<file path="src/rtl/alu_pipe.sv">
// Single-issue ALU with one output register; optional iterative multiplier under ALU_PIPE_MUL_EN.
// Latency: 1 cycle for ops 0-6; MUL is OPERAND_SIZE+1 cycles, or 1 cycle returning 0 when ALU_PIPE_MUL_EN is undefined.
// Backpressure: in_ready drops while a result waits for out_ready, while MUL_BUSY, or during flush.
module alu_pipe #(
    parameter int OPERAND_SIZE     = 32,
    parameter int REG_ADDRESS_SIZE = 5
) (
    input  logic                        clk,
    input  logic                        rst_n,
    input  logic                        flush,
    input  logic                        in_valid,
    output logic                        in_ready,
    input  logic [2:0]                  in_op,
    input  logic [OPERAND_SIZE-1:0]     in_operand1,
    input  logic [OPERAND_SIZE-1:0]     in_operand2,
    input  logic [REG_ADDRESS_SIZE:0]   in_static,
    output logic                        out_valid,
    input  logic                        out_ready,
    output logic [OPERAND_SIZE-1:0]     out_result,
    output logic                        out_zero,
    output logic [REG_ADDRESS_SIZE:0]   out_static
);

    localparam int SHW = $clog2(OPERAND_SIZE);
    localparam int STW = REG_ADDRESS_SIZE + 1;

    typedef enum logic [2:0] {
        OP_ADD = 3'd0,
        OP_SUB = 3'd1,
        OP_AND = 3'd2,
        OP_OR  = 3'd3,
        OP_XOR = 3'd4,
        OP_SLT = 3'd5,
        OP_SLL = 3'd6,
        OP_MUL = 3'd7
    } op_e;

    typedef struct packed {
        logic [OPERAND_SIZE-1:0] result;
        logic [STW-1:0]          stat;
    } out_t;

    out_t                    out_q;
    out_t                    load_dat;
    logic                    out_vld_q;
    logic                    out_free;
    logic                    accept;
    logic                    load;
    logic                    slt_bit;
    logic [OPERAND_SIZE-1:0] alu_res;

    assign out_free = !out_vld_q || out_ready;
    assign accept   = in_valid && in_ready;
    assign slt_bit  = $signed(in_operand1) < $signed(in_operand2);

    always_comb begin
        alu_res = '0;
        case (op_e'(in_op))
            OP_ADD:  alu_res = in_operand1 + in_operand2;
            OP_SUB:  alu_res = in_operand1 - in_operand2;
            OP_AND:  alu_res = in_operand1 & in_operand2;
            OP_OR:   alu_res = in_operand1 | in_operand2;
            OP_XOR:  alu_res = in_operand1 ^ in_operand2;
            OP_SLT:  alu_res = {{(OPERAND_SIZE-1){1'b0}}, slt_bit};
            OP_SLL:  alu_res = in_operand1 << in_operand2[SHW-1:0];
            default: alu_res = '0;
        endcase
    end

`ifdef ALU_PIPE_MUL_EN
    typedef enum logic {
        IDLE     = 1'b0,
        MUL_BUSY = 1'b1
    } state_e;

    state_e                  state_q;
    state_e                  state_d;
    logic [OPERAND_SIZE-1:0] mcand_q;
    logic [OPERAND_SIZE-1:0] mplier_q;
    logic [OPERAND_SIZE-1:0] acc_q;
    logic [OPERAND_SIZE-1:0] acc_step;
    logic [SHW-1:0]          cnt_q;
    logic [STW-1:0]          mul_stat_q;
    logic                    mul_start;
    logic                    mul_last;
    logic                    mul_stall;
    logic                    mul_done;

    assign in_ready  = (state_q == IDLE) && out_free && !flush;
    assign mul_start = accept && (op_e'(in_op) == OP_MUL);
    assign acc_step  = acc_q + (mplier_q[0] ? mcand_q : '0);
    assign mul_last  = (cnt_q == SHW'(OPERAND_SIZE - 1));
    // The last partial product is folded straight into the output load, so
    // finishing has to wait for a free output register rather than overwrite it.
    assign mul_stall = mul_last && !out_free;
    assign mul_done  = (state_q == MUL_BUSY) && mul_last && out_free && !flush;

    always_comb begin
        state_d = state_q;
        case (state_q)
            IDLE:     if (mul_start) state_d = MUL_BUSY;
            MUL_BUSY: if (mul_done)  state_d = IDLE;
            default:  state_d = IDLE;
        endcase
        if (flush) state_d = IDLE;
    end

    always_ff @(posedge clk or negedge rst_n) begin
        if (!rst_n) state_q <= IDLE;
        else        state_q <= state_d;
    end

    always_ff @(posedge clk or negedge rst_n) begin
        if (!rst_n) begin
            mcand_q    <= '0;
            mplier_q   <= '0;
            acc_q      <= '0;
            cnt_q      <= '0;
            mul_stat_q <= '0;
        end else if (flush) begin
            cnt_q <= '0;
        end else if (mul_start) begin
            mcand_q    <= in_operand1;
            mplier_q   <= in_operand2;
            acc_q      <= '0;
            cnt_q      <= '0;
            mul_stat_q <= in_static;
        end else if ((state_q == MUL_BUSY) && !mul_stall) begin
            // Counter wraps to zero on the final step since OPERAND_SIZE is a power of two.
            acc_q    <= acc_step;
            mcand_q  <= mcand_q << 1;
            mplier_q <= mplier_q >> 1;
            cnt_q    <= cnt_q + SHW'(1);
        end
    end

    assign load     = (accept && !mul_start) || mul_done;
    assign load_dat = mul_done ? '{result: acc_step, stat: mul_stat_q}
                               : '{result: alu_res,  stat: in_static};
`else
    assign in_ready = out_free && !flush;
    assign load     = accept;
    assign load_dat = '{result: alu_res, stat: in_static};
`endif

    always_ff @(posedge clk or negedge rst_n) begin
        if (!rst_n) begin
            out_vld_q <= 1'b0;
            out_q     <= '0;
        end else if (flush) begin
            out_vld_q <= 1'b0;
        end else if (load) begin
            out_vld_q <= 1'b1;
            out_q     <= load_dat;
        end else if (out_ready) begin
            out_vld_q <= 1'b0;
        end
    end

    assign out_valid  = out_vld_q;
    assign out_result = out_q.result;
    assign out_static = out_q.stat;
    assign out_zero   = (out_q.result == '0);

endmodule

</file>
<file path="config.mk">
export PLATFORM = asap7
export DESIGN_NAME = alu_pipe
export DESIGN_NICKNAME = d
export VERILOG_FILES = /design/src/rtl/alu_pipe.sv
export SDC_FILE = /design/constraint.sdc
export NUM_CORES = 1
export LEC_CHECK = 0
export CORE_ASPECT_RATIO = 1.4
export CORE_MARGIN = 1
export CORE_UTILIZATION = 40
export CORNER = BC
export DETAILED_ROUTE_END_ITERATION = 8
export DONT_BUFFER_PORTS = 1
export PLACE_DENSITY = 0.64
export SLEW_MARGIN = 20
export SYNTH_ARGS = -nofsm -noshare
export SYNTH_HDL_FRONTEND = slang
export SYNTH_SLANG_ARGS = --single-unit
</file>
<file path="constraint.sdc">
# times in ps, capacitances in fF
create_clock -name clk -period 425 [get_ports clk]
set_input_delay 42.5 -clock clk [delete_from_list [all_inputs] [get_ports clk]]
set_output_delay 42.5 -clock clk [all_outputs]
set_load 0.5 [all_outputs]
</file>
* Word-level counts from Yosys, hierarchy flattened
Index checks and enable logic that the tools add are counted.
** Operators by class
- Reduce and logical (&&, ||, !) cells :: 9
- Bitwise gates (word level) :: 4
- Order comparisons :: 1
- Muxes and demuxes :: 4
- Equality and inequality tests :: 6
- Add/sub/neg operators :: 2
- Shifts and indexed selects :: 1
** Operator list (number)
- $pmux W32 S7 :: 1
- $add A32 B32 Y32 :: 1
- $and A32 B32 Y32 :: 1
- $logic_not A32 Y1 :: 1
- $lt A32 B32 Y1 :: 1
- $or A32 B32 Y32 :: 1
- $shl A32 B5 Y32 :: 1
- $sub A32 B32 Y32 :: 1
- $xor A32 B32 Y32 :: 1
- $eq A3 B3 Y1 const B :: 3
- $eq A3 B2 Y1 const B :: 2
- $eq A3 B1 Y1 const B :: 1
- $logic_not A3 Y1 :: 1
- $mux W1 :: 3
- $reduce_bool A3 Y1 :: 1
- $logic_and A1 B1 Y1 :: 2
- $logic_not A1 Y1 :: 2
- $reduce_and A2 Y1 :: 1
- $logic_or A1 B1 Y1 :: 1
- $not A1 Y1 :: 1
** Word-level totals
- Bits in registers :: 39
- Bits of input ports :: 78
- Logic and storage cells :: 30
- Output and inout port bits :: 41

* Logic depth before layout (Yosys ltp)
Gate-level depths: netlist of the first run.
- Depth after elaboration :: 6
- Depth in mapped cells :: 13
- Depth with buffers taken out :: 11

* Worst setup path after synthesis of the first run
OpenSTA, ideal clock, no wires.
- Path type :: input -> register
- Start :: input in_operand2[0]
- End :: register out_q (netlist bit out_result[12])
- Path slack :: 97.0 ps
- Library setup time :: 15.2 ps
- Required time :: 409.8 ps
- Data arrival time :: 312.8 ps
- Path buffers :: 2
- Stages on the path :: 13
- Cell sequence :: BUFx3 -> BUFx3 -> NAND2x1 -> INVx1 -> FAx1 -> MAJx2 -> AO211x2 -> AND3x1 -> OA21x2 -> XNOR2x2 -> OA222x2 -> OA211x2 -> AOI21x1
** On the way
- Word-level cells in the longest chain between the ends :: 2
- Elaborated cells between the ends (all ways) :: 4
- Those cells by class :: add/sub (2); shift (1); mux (1)
** RTL lines
- from (decl) :: RTL line 15 : input logic [OPERAND_SIZE-1:0] in_operand2,
- $sub A32 B32 Y32, or another cell as far along :: RTL line 60 : OP_SUB: alu_res = in_operand1 - in_operand2;
- $pmux W32 S7 * :: RTL line 58 : case (op_e'(in_op))
- to (signal assigned) :: RTL line 154 : out_q <= load_dat;
- to (decl) :: RTL line 43 : out_t out_q;
Mark *: on every way between the ends. The rest lies on a longest branch, timed or not.
A chain may end at the register's enable or synchronous reset.

* Worst setup path in the final report of the first run
- Start :: input in_operand2[1]
- End :: register out_q (netlist bit out_result[22])
Same word-level chain as after synthesis.

==> metrics.yaml, run 1 <==
layout:
  nets: 1350
  drive_gt1_share_pct: 40.28
  diodes: 0
  layout_common_cells: "124 x INVx1, 114 x AO21x1, 106 x AND2x2"
  syn_to_final_growth_pct: -0.2583
  final_common_cell: "INVx1"
  fin_area_um2: 146.4
logic_synthesis:
  syn_area_um2: 146.7
  ys_ff_latch: 39
  syn_inst: 1327
  async_reset_ff_share_pct: 100.0
  ys_warn_count: 1
  yosys-top-cells-area: "DFFASRHQNx1 10%, OA211x2 6.8%, AO21x1 6.8%, MAJx2 6.8%, AND2x2 6.3%"
  synth_top_area_share_pct: 10.07
  avgSynthCellArea_um2: 0.1106
  synth-seq-area-share_pct: 10.07
  synth_cell_types: 53
  ys.flop_type: "DFFASRHQNx1"
  synth_top_area_cell: "DFFASRHQNx1"
critical_path:
  slowest_delay_ps: 62
  crit_top_cell: "OA211x2"
  worst_path_max_delay_cell: "OA211x2"
  startpoint: "in_operand2[1]"
  cp_cell_sequence: "INVx1 -> OA211x2 -> OR3x1 -> OA211x2 -> OR3x1 -> OA211x2 -> OA211x2 -> OAI21x1 -> OA211x2"
  cp-start-kind: "input pin"
  path_max_fanout: 43
  r2r_start: "out_valid"
  cp.arrival_ps: 351
  cp.required_ps: 448
  end_kind: "register"
  path_class: "input pin to register"
sta:
  final_hold_viol_count: 0
  skew_ps: 2.649
  fin_crit_sh_pct: 77.21
  rsz0062_at_grt: "false"
  slew_headroom_pct: 50.00
  maxSlewViolCount: 0
  tns_ps: 0
  worst-slew-pin-transition_ps: 160.0
  fin_crit_ps: 328.1
  max_freq_mhz: 3048
  whs_ps: 6.144
  setup_viol: 0
detailed_routing:
  route.detailed.drc: 0
  avgRoutedWirePerCell_um: 3.273
  drt-total-wl_um: 4703
  drtPass1Iterations: 6
  drt_iter0_drc: 449
  wl_m3_um: 2450
  antenna_left: 0
  m2Wirelength_um: 1468
  dr_wl_m4_um: 601
  detail_route.vias_per_cell: 9.057
  num_vias: 13020
hold_path:
  hold_class: "input pin to register"
  hp-start: "flush"
job:
  timing.max_cap.violations: 0
cts:
  root_buffer: "BUFx8"
  cts_resized: 0
  clkLatencyLatePin_ps: 38
  numCtsBuffers: 5
  hold_buffers: 1
  cts_sinks: 39
  cts_tree: "done"
  htreeDepth: 2
  clkTransAtPathRegs_ps: 13
  postCtsSetupBuffers: 0
  clock_path_buffers: 2
global_routing:
  grt_use_total_pct: 12.05
  grt_pass1_vias: 11370
  grt.overflow.total: 0
  grt_pass1_wl_um: 6680
  grt_start_max_net_pins: 92
floorplanning:
  start_util_pct: 40.56
  die-area_um2: 448.5
  die_width_um: 18.19
  top_level_ports: 119
  num_rows: 83
  design.core.area_um2: 361.8
  die_h_um: 24.66
status:
  status: "finished clean"
power_and_ir_drop:
  leakagePower_nw: 92.11
  power_density_mw_per_mm2: 5693
  power.total_mw: 0.8333
  irDropWorstVdd_mv: 3.803
place:
  dp_hpwl_um: 3724
  portBuffers: 0
  place_area_um2: 144.9
  gp_congestion: 0.6509
==> flip-flops by register name, summed over array words and instances (netlist names) <==
signal      flops
out_result     32
out_valid       1
out_static      6
==> final timing paths <==
| check | endpoint | slack, ps | depth (start not counted) |
|---|---|---|---|
| worst max-delay path | out_result[22] | 97 | 9 |
| worst min register to register | out_result[0] | 41 | 1 |
| min in group asynchronous | out_result[4] | 25 | 1 |
| max in group asynchronous | out_result[21] | 368 | 1 |
| worst min-delay path | out_valid | 6 | 2 |
| worst max register to register | out_result[14] | 141 | 8 |
==> power breakdown <==
part           internal, mW  switching (mW)
Clock                0.0807          0.0520
Sequential            0.158          0.0218
Combinational         0.266           0.254
==> layout make-up <==
cell class                 instances  area, µm²
tie                               39      1.706
clock buffer                       7      1.283
clock inverter                     1    0.07290
sequential                        39      14.78
multi-input combinational       1051      117.4
timing repair buffer               9     0.8311
inverter                         125      5.497
fill                            1939      215.5
tap                              166      4.841
==> synthesized netlist by cell type (5+ instances only) <==
cell / n
INVx1: 124
AO21x1: 114
AND2x2: 106
AND3x1: 90
BUFx2: 87
OA211x2: 86
OA21x2: 80
MAJx2: 76
NAND2x1: 71
OR3x1: 71
XNOR2x2: 45
DFFASRHQNx1: 39
XOR2x2: 31
AO221x1: 26
NOR2x1: 26
AOI21x1: 25
OR4x1: 25
OR2x2: 22
AND4x1: 20
AOI211x1: 16
OAI21x1: 16
BUFx3: 12
OA22x2: 12
AO31x2: 11
AND5x1: 7
OA31x2: 7
OR5x1: 7
AO32x1: 6
AOI22x1: 6
NAND3x1: 6
AO211x2: 5
NOR3x1: 5
OAI22x1: 5
XNOR2x1: 5
==> routing by layer <==
layer | vias up | global-route usage, % | share of wire (%)
M1 | 4631 | - | -
M2 | 7235 | 23.94 | 31
M3 | 1013 | 26.65 | 52
M4 | 136 | 4.267 | 13
M5 | 0 | 3.241 | 3.9
M6 | 0 | 0 | 0
M7 | - | 0 | 0
==> critical path, delay by kind of cell <==
| kind | cells | cell delay (ps) |
|---|---|---|
| compound gates | 6 | 175 |
| buf+inv | 1 | 61 |
| simple gates | 2 | 43 |
==> cells by family after synthesis <==
logic type	synth area share, %
DFF	10.07
other	0.02981
adders and majority gates	7.074
xor gates and xnor gates	8.902
buffers and inverters	9.925
AOI/OAI and AO/OA	35.11
and+or+nand+nor	28.88
==> per-stage QoR <==
step,setup WS [ps],utilization [%],instances
2_1_floorplan,97.00,-,1365
3_3_place_gp,86.08,40.06,1428
3_5_place_dp,82.12,40.06,1428
4_1_cts,122.0,40.45,1437
5_1_grt,108.6,40.45,1437
6_report,96.87,40.45,1437
No activity file was read; power rests on OpenSTA's default activity.
==> inputs of run 2 (changes only) <==
==> constraint.sdc (replaced) <==
# times in ps, capacitances in fF
create_clock -name clk -period 327 [get_ports clk]
set_input_delay 32.7 -clock clk [delete_from_list [all_inputs] [get_ports clk]]
set_output_delay 32.7 -clock clk [all_outputs]
set_load 0.5 [all_outputs]
==> metrics.yaml, run 2 (synthesis results as in run 1) <==
status:
  status: "finished clean"
critical_path:
  path_class: "input pin to register"
  r2r_slack_ps: 76  # -66 ps
  end_kind: "register"
  r2r_start: "out_valid"
  cp-start-kind: "input pin"
  path_max_fanout: 91  # +110%
  r2r_end: "out_result[20]"
  endpoint: "out_result[22]"
  cp.required_ps: 350  # -98 ps
  r2r_cells: 9  # +1
  cp.arrival_ps: 313  # -37 ps
  startpoint: "in_operand2[0]"
global_routing:
  grt.overflow.total: 0  # unchanged
  grt_use_total_pct: 12.20  # +0.16 points
  grt_start_max_net_pins: 92  # unchanged
  grt_pass1_wl_um: 6731  # +0.76%
  grt_pass1_vias: 11220  # -1.3%
cts:
  cts_sinks: 39  # unchanged
  cts_tree: "done"
  root_buffer: "BUFx8"
  htreeDepth: 2  # unchanged
  hold_buffers: 3  # +2
  cts_resized: 0  # unchanged
  numCtsBuffers: 5  # unchanged
  postCtsSetupBuffers: 0  # unchanged
  clock_path_buffers: 2  # unchanged
  clkTransAtPathRegs_ps: 12  # about the same
  clkLatencyLatePin_ps: 36  # -2 ps
sta:
  slew_headroom_pct: 30.79  # -19 points
  worst-slew-pin-transition_ps: 221.5  # +61.47 ps
  fin_crit_ps: 290.6
  fin_ws_ps: 36.45  # -60.42 ps
  max_freq_mhz: 3442
  setup_viol: 0  # unchanged
  tns_ps: 0  # unchanged
  maxSlewViolCount: 0  # unchanged
  final_hold_viol_count: 0  # unchanged
  rsz0062_at_grt: "false"
  fin_crit_sh_pct: 88.85
  skew_ps: 1.343  # -1.306 ps
place:
  gp_congestion: 0.6479  # -0.46%
  post-place-cells: 1443  # +1.1%
  place_worst_setup_slack_ps: 22.78  # -59.35 ps
  place_area_um2: 146.3  # +0.91%
  portBuffers: 0  # unchanged
  dp_hpwl_um: 3862  # +3.7%
detailed_routing:
  dr_wl_m4_um: 649  # +8.0%
  drt_iter0_drc: 407  # -9.4%
  num_vias: 13150  # +1.0%
  avgRoutedWirePerCell_um: 3.265  # -0.22%
  wl_m3_um: 2421  # -1.2%
  m2Wirelength_um: 1494  # +1.8%
  route.detailed.drc: 0  # unchanged
  antenna_left: 0  # unchanged
  drt-total-wl_um: 4748  # +0.96%
  detail_route.vias_per_cell: 9.045  # -0.14%
  drtPass1Iterations: 4  # -2
layout:
  final_common_cell: "INVx1"
  layout_common_cells: "124 x INVx1, 114 x AO21x1, 106 x AND2x2"
  utilization_pct: 40.84  # +0.39 points
  diodes: 0  # unchanged
  nets: 1367  # +1.3%
  instances_no_fill: 1454  # +1.2%
  fin_area_um2: 147.8  # +0.96%
  syn_to_final_growth_pct: 0.6951
  largest_reg_flops: 32  # unchanged
  drive_gt1_share_pct: 41.07  # +0.79 points
power_and_ir_drop:
  irDropWorstVdd_mv: 3.825  # +0.58%
  p_seq_share_pct: 21.6  # about the same
  internal_power_mw: 0.6566  # +30%
  combPwrFrac_pct: 63.6  # +1.1 points
  switching_share_pct: 39.43  # +0.080 points
  leakagePower_nw: 93.43  # +1.4%
  power_density_mw_per_mm2: 7337  # +29%
  pwr-share-clk_pct: 14.8  # -1.1 points
  switchingPower_mw: 0.4275  # +30%
floorplanning:
  top_level_ports: 119  # unchanged
  die_width_um: 18.19  # unchanged
  design.core.area_um2: 361.8  # unchanged
  die-area_um2: 448.5  # unchanged
  num_rows: 83  # unchanged
  die_h_um: 24.66  # unchanged
  start_util_pct: 40.56  # unchanged
job:
  timing.max_cap.violations: 0  # unchanged
hold_path:
  hold_class: "input pin to register"
[run 2: changes by cell type in the layout (fill, tap and decap cells not counted)]
cell,change
BUFx8,+1
BUFx12,-1
BUFx3,+15
BUFx2,+3
INVx3,-1
[run 2: routing by layer]
layer,track usage (%),share of wire (%),up-vias
M5,3.020,3.9,0
M6,0,0,0
M4,4.761,14,138
M7,0,0,-
M2,24.80,31,7235
M1,-,-,4668
M3,26.42,51,1110
[run 2: worst min-delay path by stage]
stage	cells past startpoint	end	start
global route	2	out_static[3]	in_static[3]
CTS	2	out_static[2]	in_static[2]
detailed placement	0	out_result[4]	rst_n
floorplan	0	out_result[0]	rst_n
global placement	0	out_result[4]	rst_n
finish	2	out_static[3]	in_static[3]
[run 2: power groups by stage]
stage               Sequential (mW)  Combinational [mW]  Clock (mW)
floorplan                     0.231               0.662           0
global placement              0.237               0.674           0
detailed placement            0.237               0.676           0
CTS                           0.234               0.682       0.162
global route                  0.236               0.709       0.169
finish                        0.234               0.690       0.161
[run 2: worst max-delay path: stages]
cell and delay, ps:
OA211x2 57, AO21x1 23, OA211x2 25, OR3x1 20, OA211x2 30, OA211x2 28
OAI21x1 6, OA211x2 22
[run 2: stage by stage]
stage	hold WS [ps]	total power, mW
floorplan	15.80	0.8927
global placement	17.05	0.9105
detailed placement	17.14	0.9136
CTS	5.058	1.078
global route	3.990	1.114
finish	5.854	1.084
[run 2: area by class of cell]
cell class / count / area, µm²
Fill cell: 1929 / 214.1
Tie cell: 39 / 1.706
Sequential cell: 39 / 14.78
Tap cell: 166 / 4.841
Inverter: 125 / 5.497
Multi-Input combinational cell: 1051 / 117.4
Clock buffer: 8 / 1.298
Timing Repair Buffer: 26 / 2.289
==> inputs of run 3 (changes only) <==
--- a/config.mk
+++ b/config.mk
@@ -5,13 +5,15 @@
 export SDC_FILE = /design/constraint.sdc
 export NUM_CORES = 1
 export LEC_CHECK = 0
+export CELL_PAD_IN_SITES_DETAIL_PLACEMENT = 0
+export CELL_PAD_IN_SITES_GLOBAL_PLACEMENT = 1
 export CORE_ASPECT_RATIO = 1.4
 export CORE_MARGIN = 1
 export CORE_UTILIZATION = 40
 export CORNER = BC
 export DETAILED_ROUTE_END_ITERATION = 8
 export DONT_BUFFER_PORTS = 1
-export PLACE_DENSITY = 0.64
+export PLACE_DENSITY = 0.76
 export SLEW_MARGIN = 20
 export SYNTH_ARGS = -nofsm -noshare
 export SYNTH_HDL_FRONTEND = slang
==> metrics.yaml, run 3 (synthesis results as in run 1) <==
detailed_routing:
  avgRoutedWirePerCell_um: 3.382  # +3.6%
  drtPass1Iterations: 4  # unchanged
  route.detailed.drc: 0  # unchanged
  drt-total-wl_um: 4911  # +3.4%
  num_vias: 13150  # -0.030%
  antenna_left: 0  # unchanged
  detail_route.vias_per_cell: 9.054  # +0.11%
  drt_iter0_drc: 432  # +6.1%
critical_path:
  r2r_slack_ps: 81  # +5 ps
  path_max_fanout: 91  # unchanged
  slowest_delay_ps: 31  # -26 ps
  end_kind: "register"
  cp-start-kind: "input pin"
  cp_cell_sequence: "NAND2x1 -> INVx1 -> FAx1 -> MAJx2 -> AO211x2 -> AND3x1 -> OA21x2 -> XNOR2x2 -> OA222x2 -> OA211x2 -> AOI21x1"
  worst_path_max_delay_cell: "FAx1"
  crit_buf_inv: 1  # +1
  cp.arrival_ps: 305  # -8 ps
  cp_top_family: "compound AO/OA/AOI/OAI gates"
  cp.required_ps: 350  # about the same
  path_class: "input pin to register"
sta:
  fin_crit_ps: 282.9  # -7.627 ps
  tns_ps: 0  # unchanged
  slew_headroom_pct: 47.24  # +16 points
  maxSlewViolCount: 0  # unchanged
  fin_crit_sh_pct: 86.52  # -2.3 points
  rsz0062_at_grt: "false"
  final_hold_viol_count: 0  # unchanged
  whs_ps: 6.261  # +0.4069 ps
  worst-slew-pin-transition_ps: 168.8  # -52.65 ps
  setup_viol: 0  # unchanged
  max_freq_mhz: 3534  # +2.7%
  skew_ps: 0.4849  # -0.8577 ps
power_and_ir_drop:
  switching_share_pct: 40.59  # +1.2 points
  combPwrFrac_pct: 65.0  # +1.4 points
  pwr-share-clk_pct: 12.9  # -1.9 points
  switchingPower_mw: 0.4313  # +0.89%
  power_density_mw_per_mm2: 7202  # -1.8%
  irDropWorstVdd_mv: 4.383  # +15%
  p_seq_share_pct: 22.0  # +0.4 points
  leakagePower_nw: 93.26  # -0.18%
  internal_power_mw: 0.6311  # -3.9%
cts:
  htreeDepth: 2  # unchanged
  numCtsBuffers: 5  # unchanged
  postCtsSetupBuffers: 0  # unchanged
  cts_resized: 0  # unchanged
  clock_path_buffers: 2  # unchanged
  cts_tree: "done"
  cts_sinks: 39  # unchanged
  root_buffer: "BUFx8"
  clkLatencyLatePin_ps: 36  # about the same
  clkTransAtPathRegs_ps: 12  # about the same
floorplanning:
  die-area_um2: 448.5  # unchanged
  design.core.area_um2: 361.8  # unchanged
  start_util_pct: 40.56  # unchanged
  top_level_ports: 119  # unchanged
  die_h_um: 24.66  # unchanged
  num_rows: 83  # unchanged
  die_width_um: 18.19  # unchanged
place:
  portBuffers: 0  # unchanged
  gp_congestion: 0.6370  # -1.7%
  dp_hpwl_um: 3971  # +2.8%
layout:
  drive_gt1_share_pct: 40.98  # -0.092 points
  diodes: 0  # unchanged
  final_common_cell: "INVx1"
  nets: 1366  # -0.073%
  layout_common_cells: "124 x INVx1, 114 x AO21x1, 106 x AND2x2"
  syn_to_final_growth_pct: 0.5261
  largest_reg_flops: 32  # unchanged
global_routing:
  grt_pass1_wl_um: 6957  # +3.4%
  grt.overflow.total: 0  # unchanged
  grt_start_max_net_pins: 92  # unchanged
  grt_use_total_pct: 12.67  # +0.46 points
  grt_pass1_vias: 11370  # +1.3%
hold_path:
  hold_class: "input pin to register"
job:
  timing.max_cap.violations: 0  # unchanged
status:
  status: "finished clean"
## run 3: changes by cell type in the layout (fill, tap and decap cells not counted), sizes merged
cell,delta
INV,+1
BUF,-3
## run 3: worst reg2reg max path: stages (launching register included)
cell and delay (ps):
DFFASRHQNx1 44, NOR2x1 15, NOR2x1 11, BUFx3 22
NAND2x1 27, BUFx6f 29, OR3x1 42, AO21x1 18
AO221x1 22, OA21x2 13
## run 3: metal layers
metal  vias to the layer above  global-route usage, %  wire [µm]
M2                        7279                  25.60       1537
M3                        1064                  27.57       2506
M4                         141                  4.691        666
M6                           0                      0          0
M7                           -                      0          0
M1                        4663                      -          -
M5                           0                  3.365        200
## run 3: repair_timing
| item | 4_1_cts | 5_1_grt |
|---|---|---|
| endpoints found under the setup margin | 0 | 0 |
| hold buffers | 3 | 0 |
| endpoints found under the hold margin | 40 | 0 |
## run 3: layout make-up
| cell class | count | area [µm²] |
|---|---|---|
| flip-flops and latches | 39 | 14.78 |
| clock buffers | 6 | 0.9477 |
| repair buffers | 25 | 2.318 |
| tie cells | 39 | 1.706 |
| fillers | 1918 | 214.3 |
| well taps | 166 | 4.841 |
| multi-input cells | 1051 | 117.4 |
| clock inverters | 1 | 0.07290 |
| inverters | 125 | 5.497 |
## run 3: path summary, 6_finish.rpt
kind,end,depth (start not counted),startpoint
setup / recovery,out_result[12],11,in_operand2[0]
hold / removal,out_static[5],2,in_valid
setup reg to reg,out_result[14],9,out_valid
hold reg to reg,out_result[0],1,out_result[0]
max in group asynchronous,out_result[24],1,rst_n
min in group asynchronous,out_result[4],1,rst_n
## run 3: power by group through the flow
stage,clock network [mW],logic (mW),registers (mW)
2_1_floorplan,0,0.662,0.231
3_3_place_gp,0,0.674,0.238
3_5_place_dp,0,0.677,0.238
4_1_cts,0.138,0.682,0.235
5_1_grt,0.144,0.709,0.237
6_report,0.137,0.691,0.234
## run 3: per-stage QoR
| stage | power, mW | setup WS [ps] | utilization (%) | cells | area, µm² |
|---|---|---|---|---|---|
| floorplan | 0.8927 | 8.795 | - | 1365 | 148.4 |
| global placement | 0.9119 | 27.78 | 40.43 | 1442 | 146.3 |
| detailed placement | 0.9146 | 24.99 | 40.43 | 1442 | 146.3 |
| CTS | 1.055 | 63.32 | 40.77 | 1452 | 147.5 |
| global route | 1.090 | 42.63 | 40.77 | 1452 | 147.5 |
| finish | 1.062 | 44.07 | 40.77 | 1452 | 147.5 |
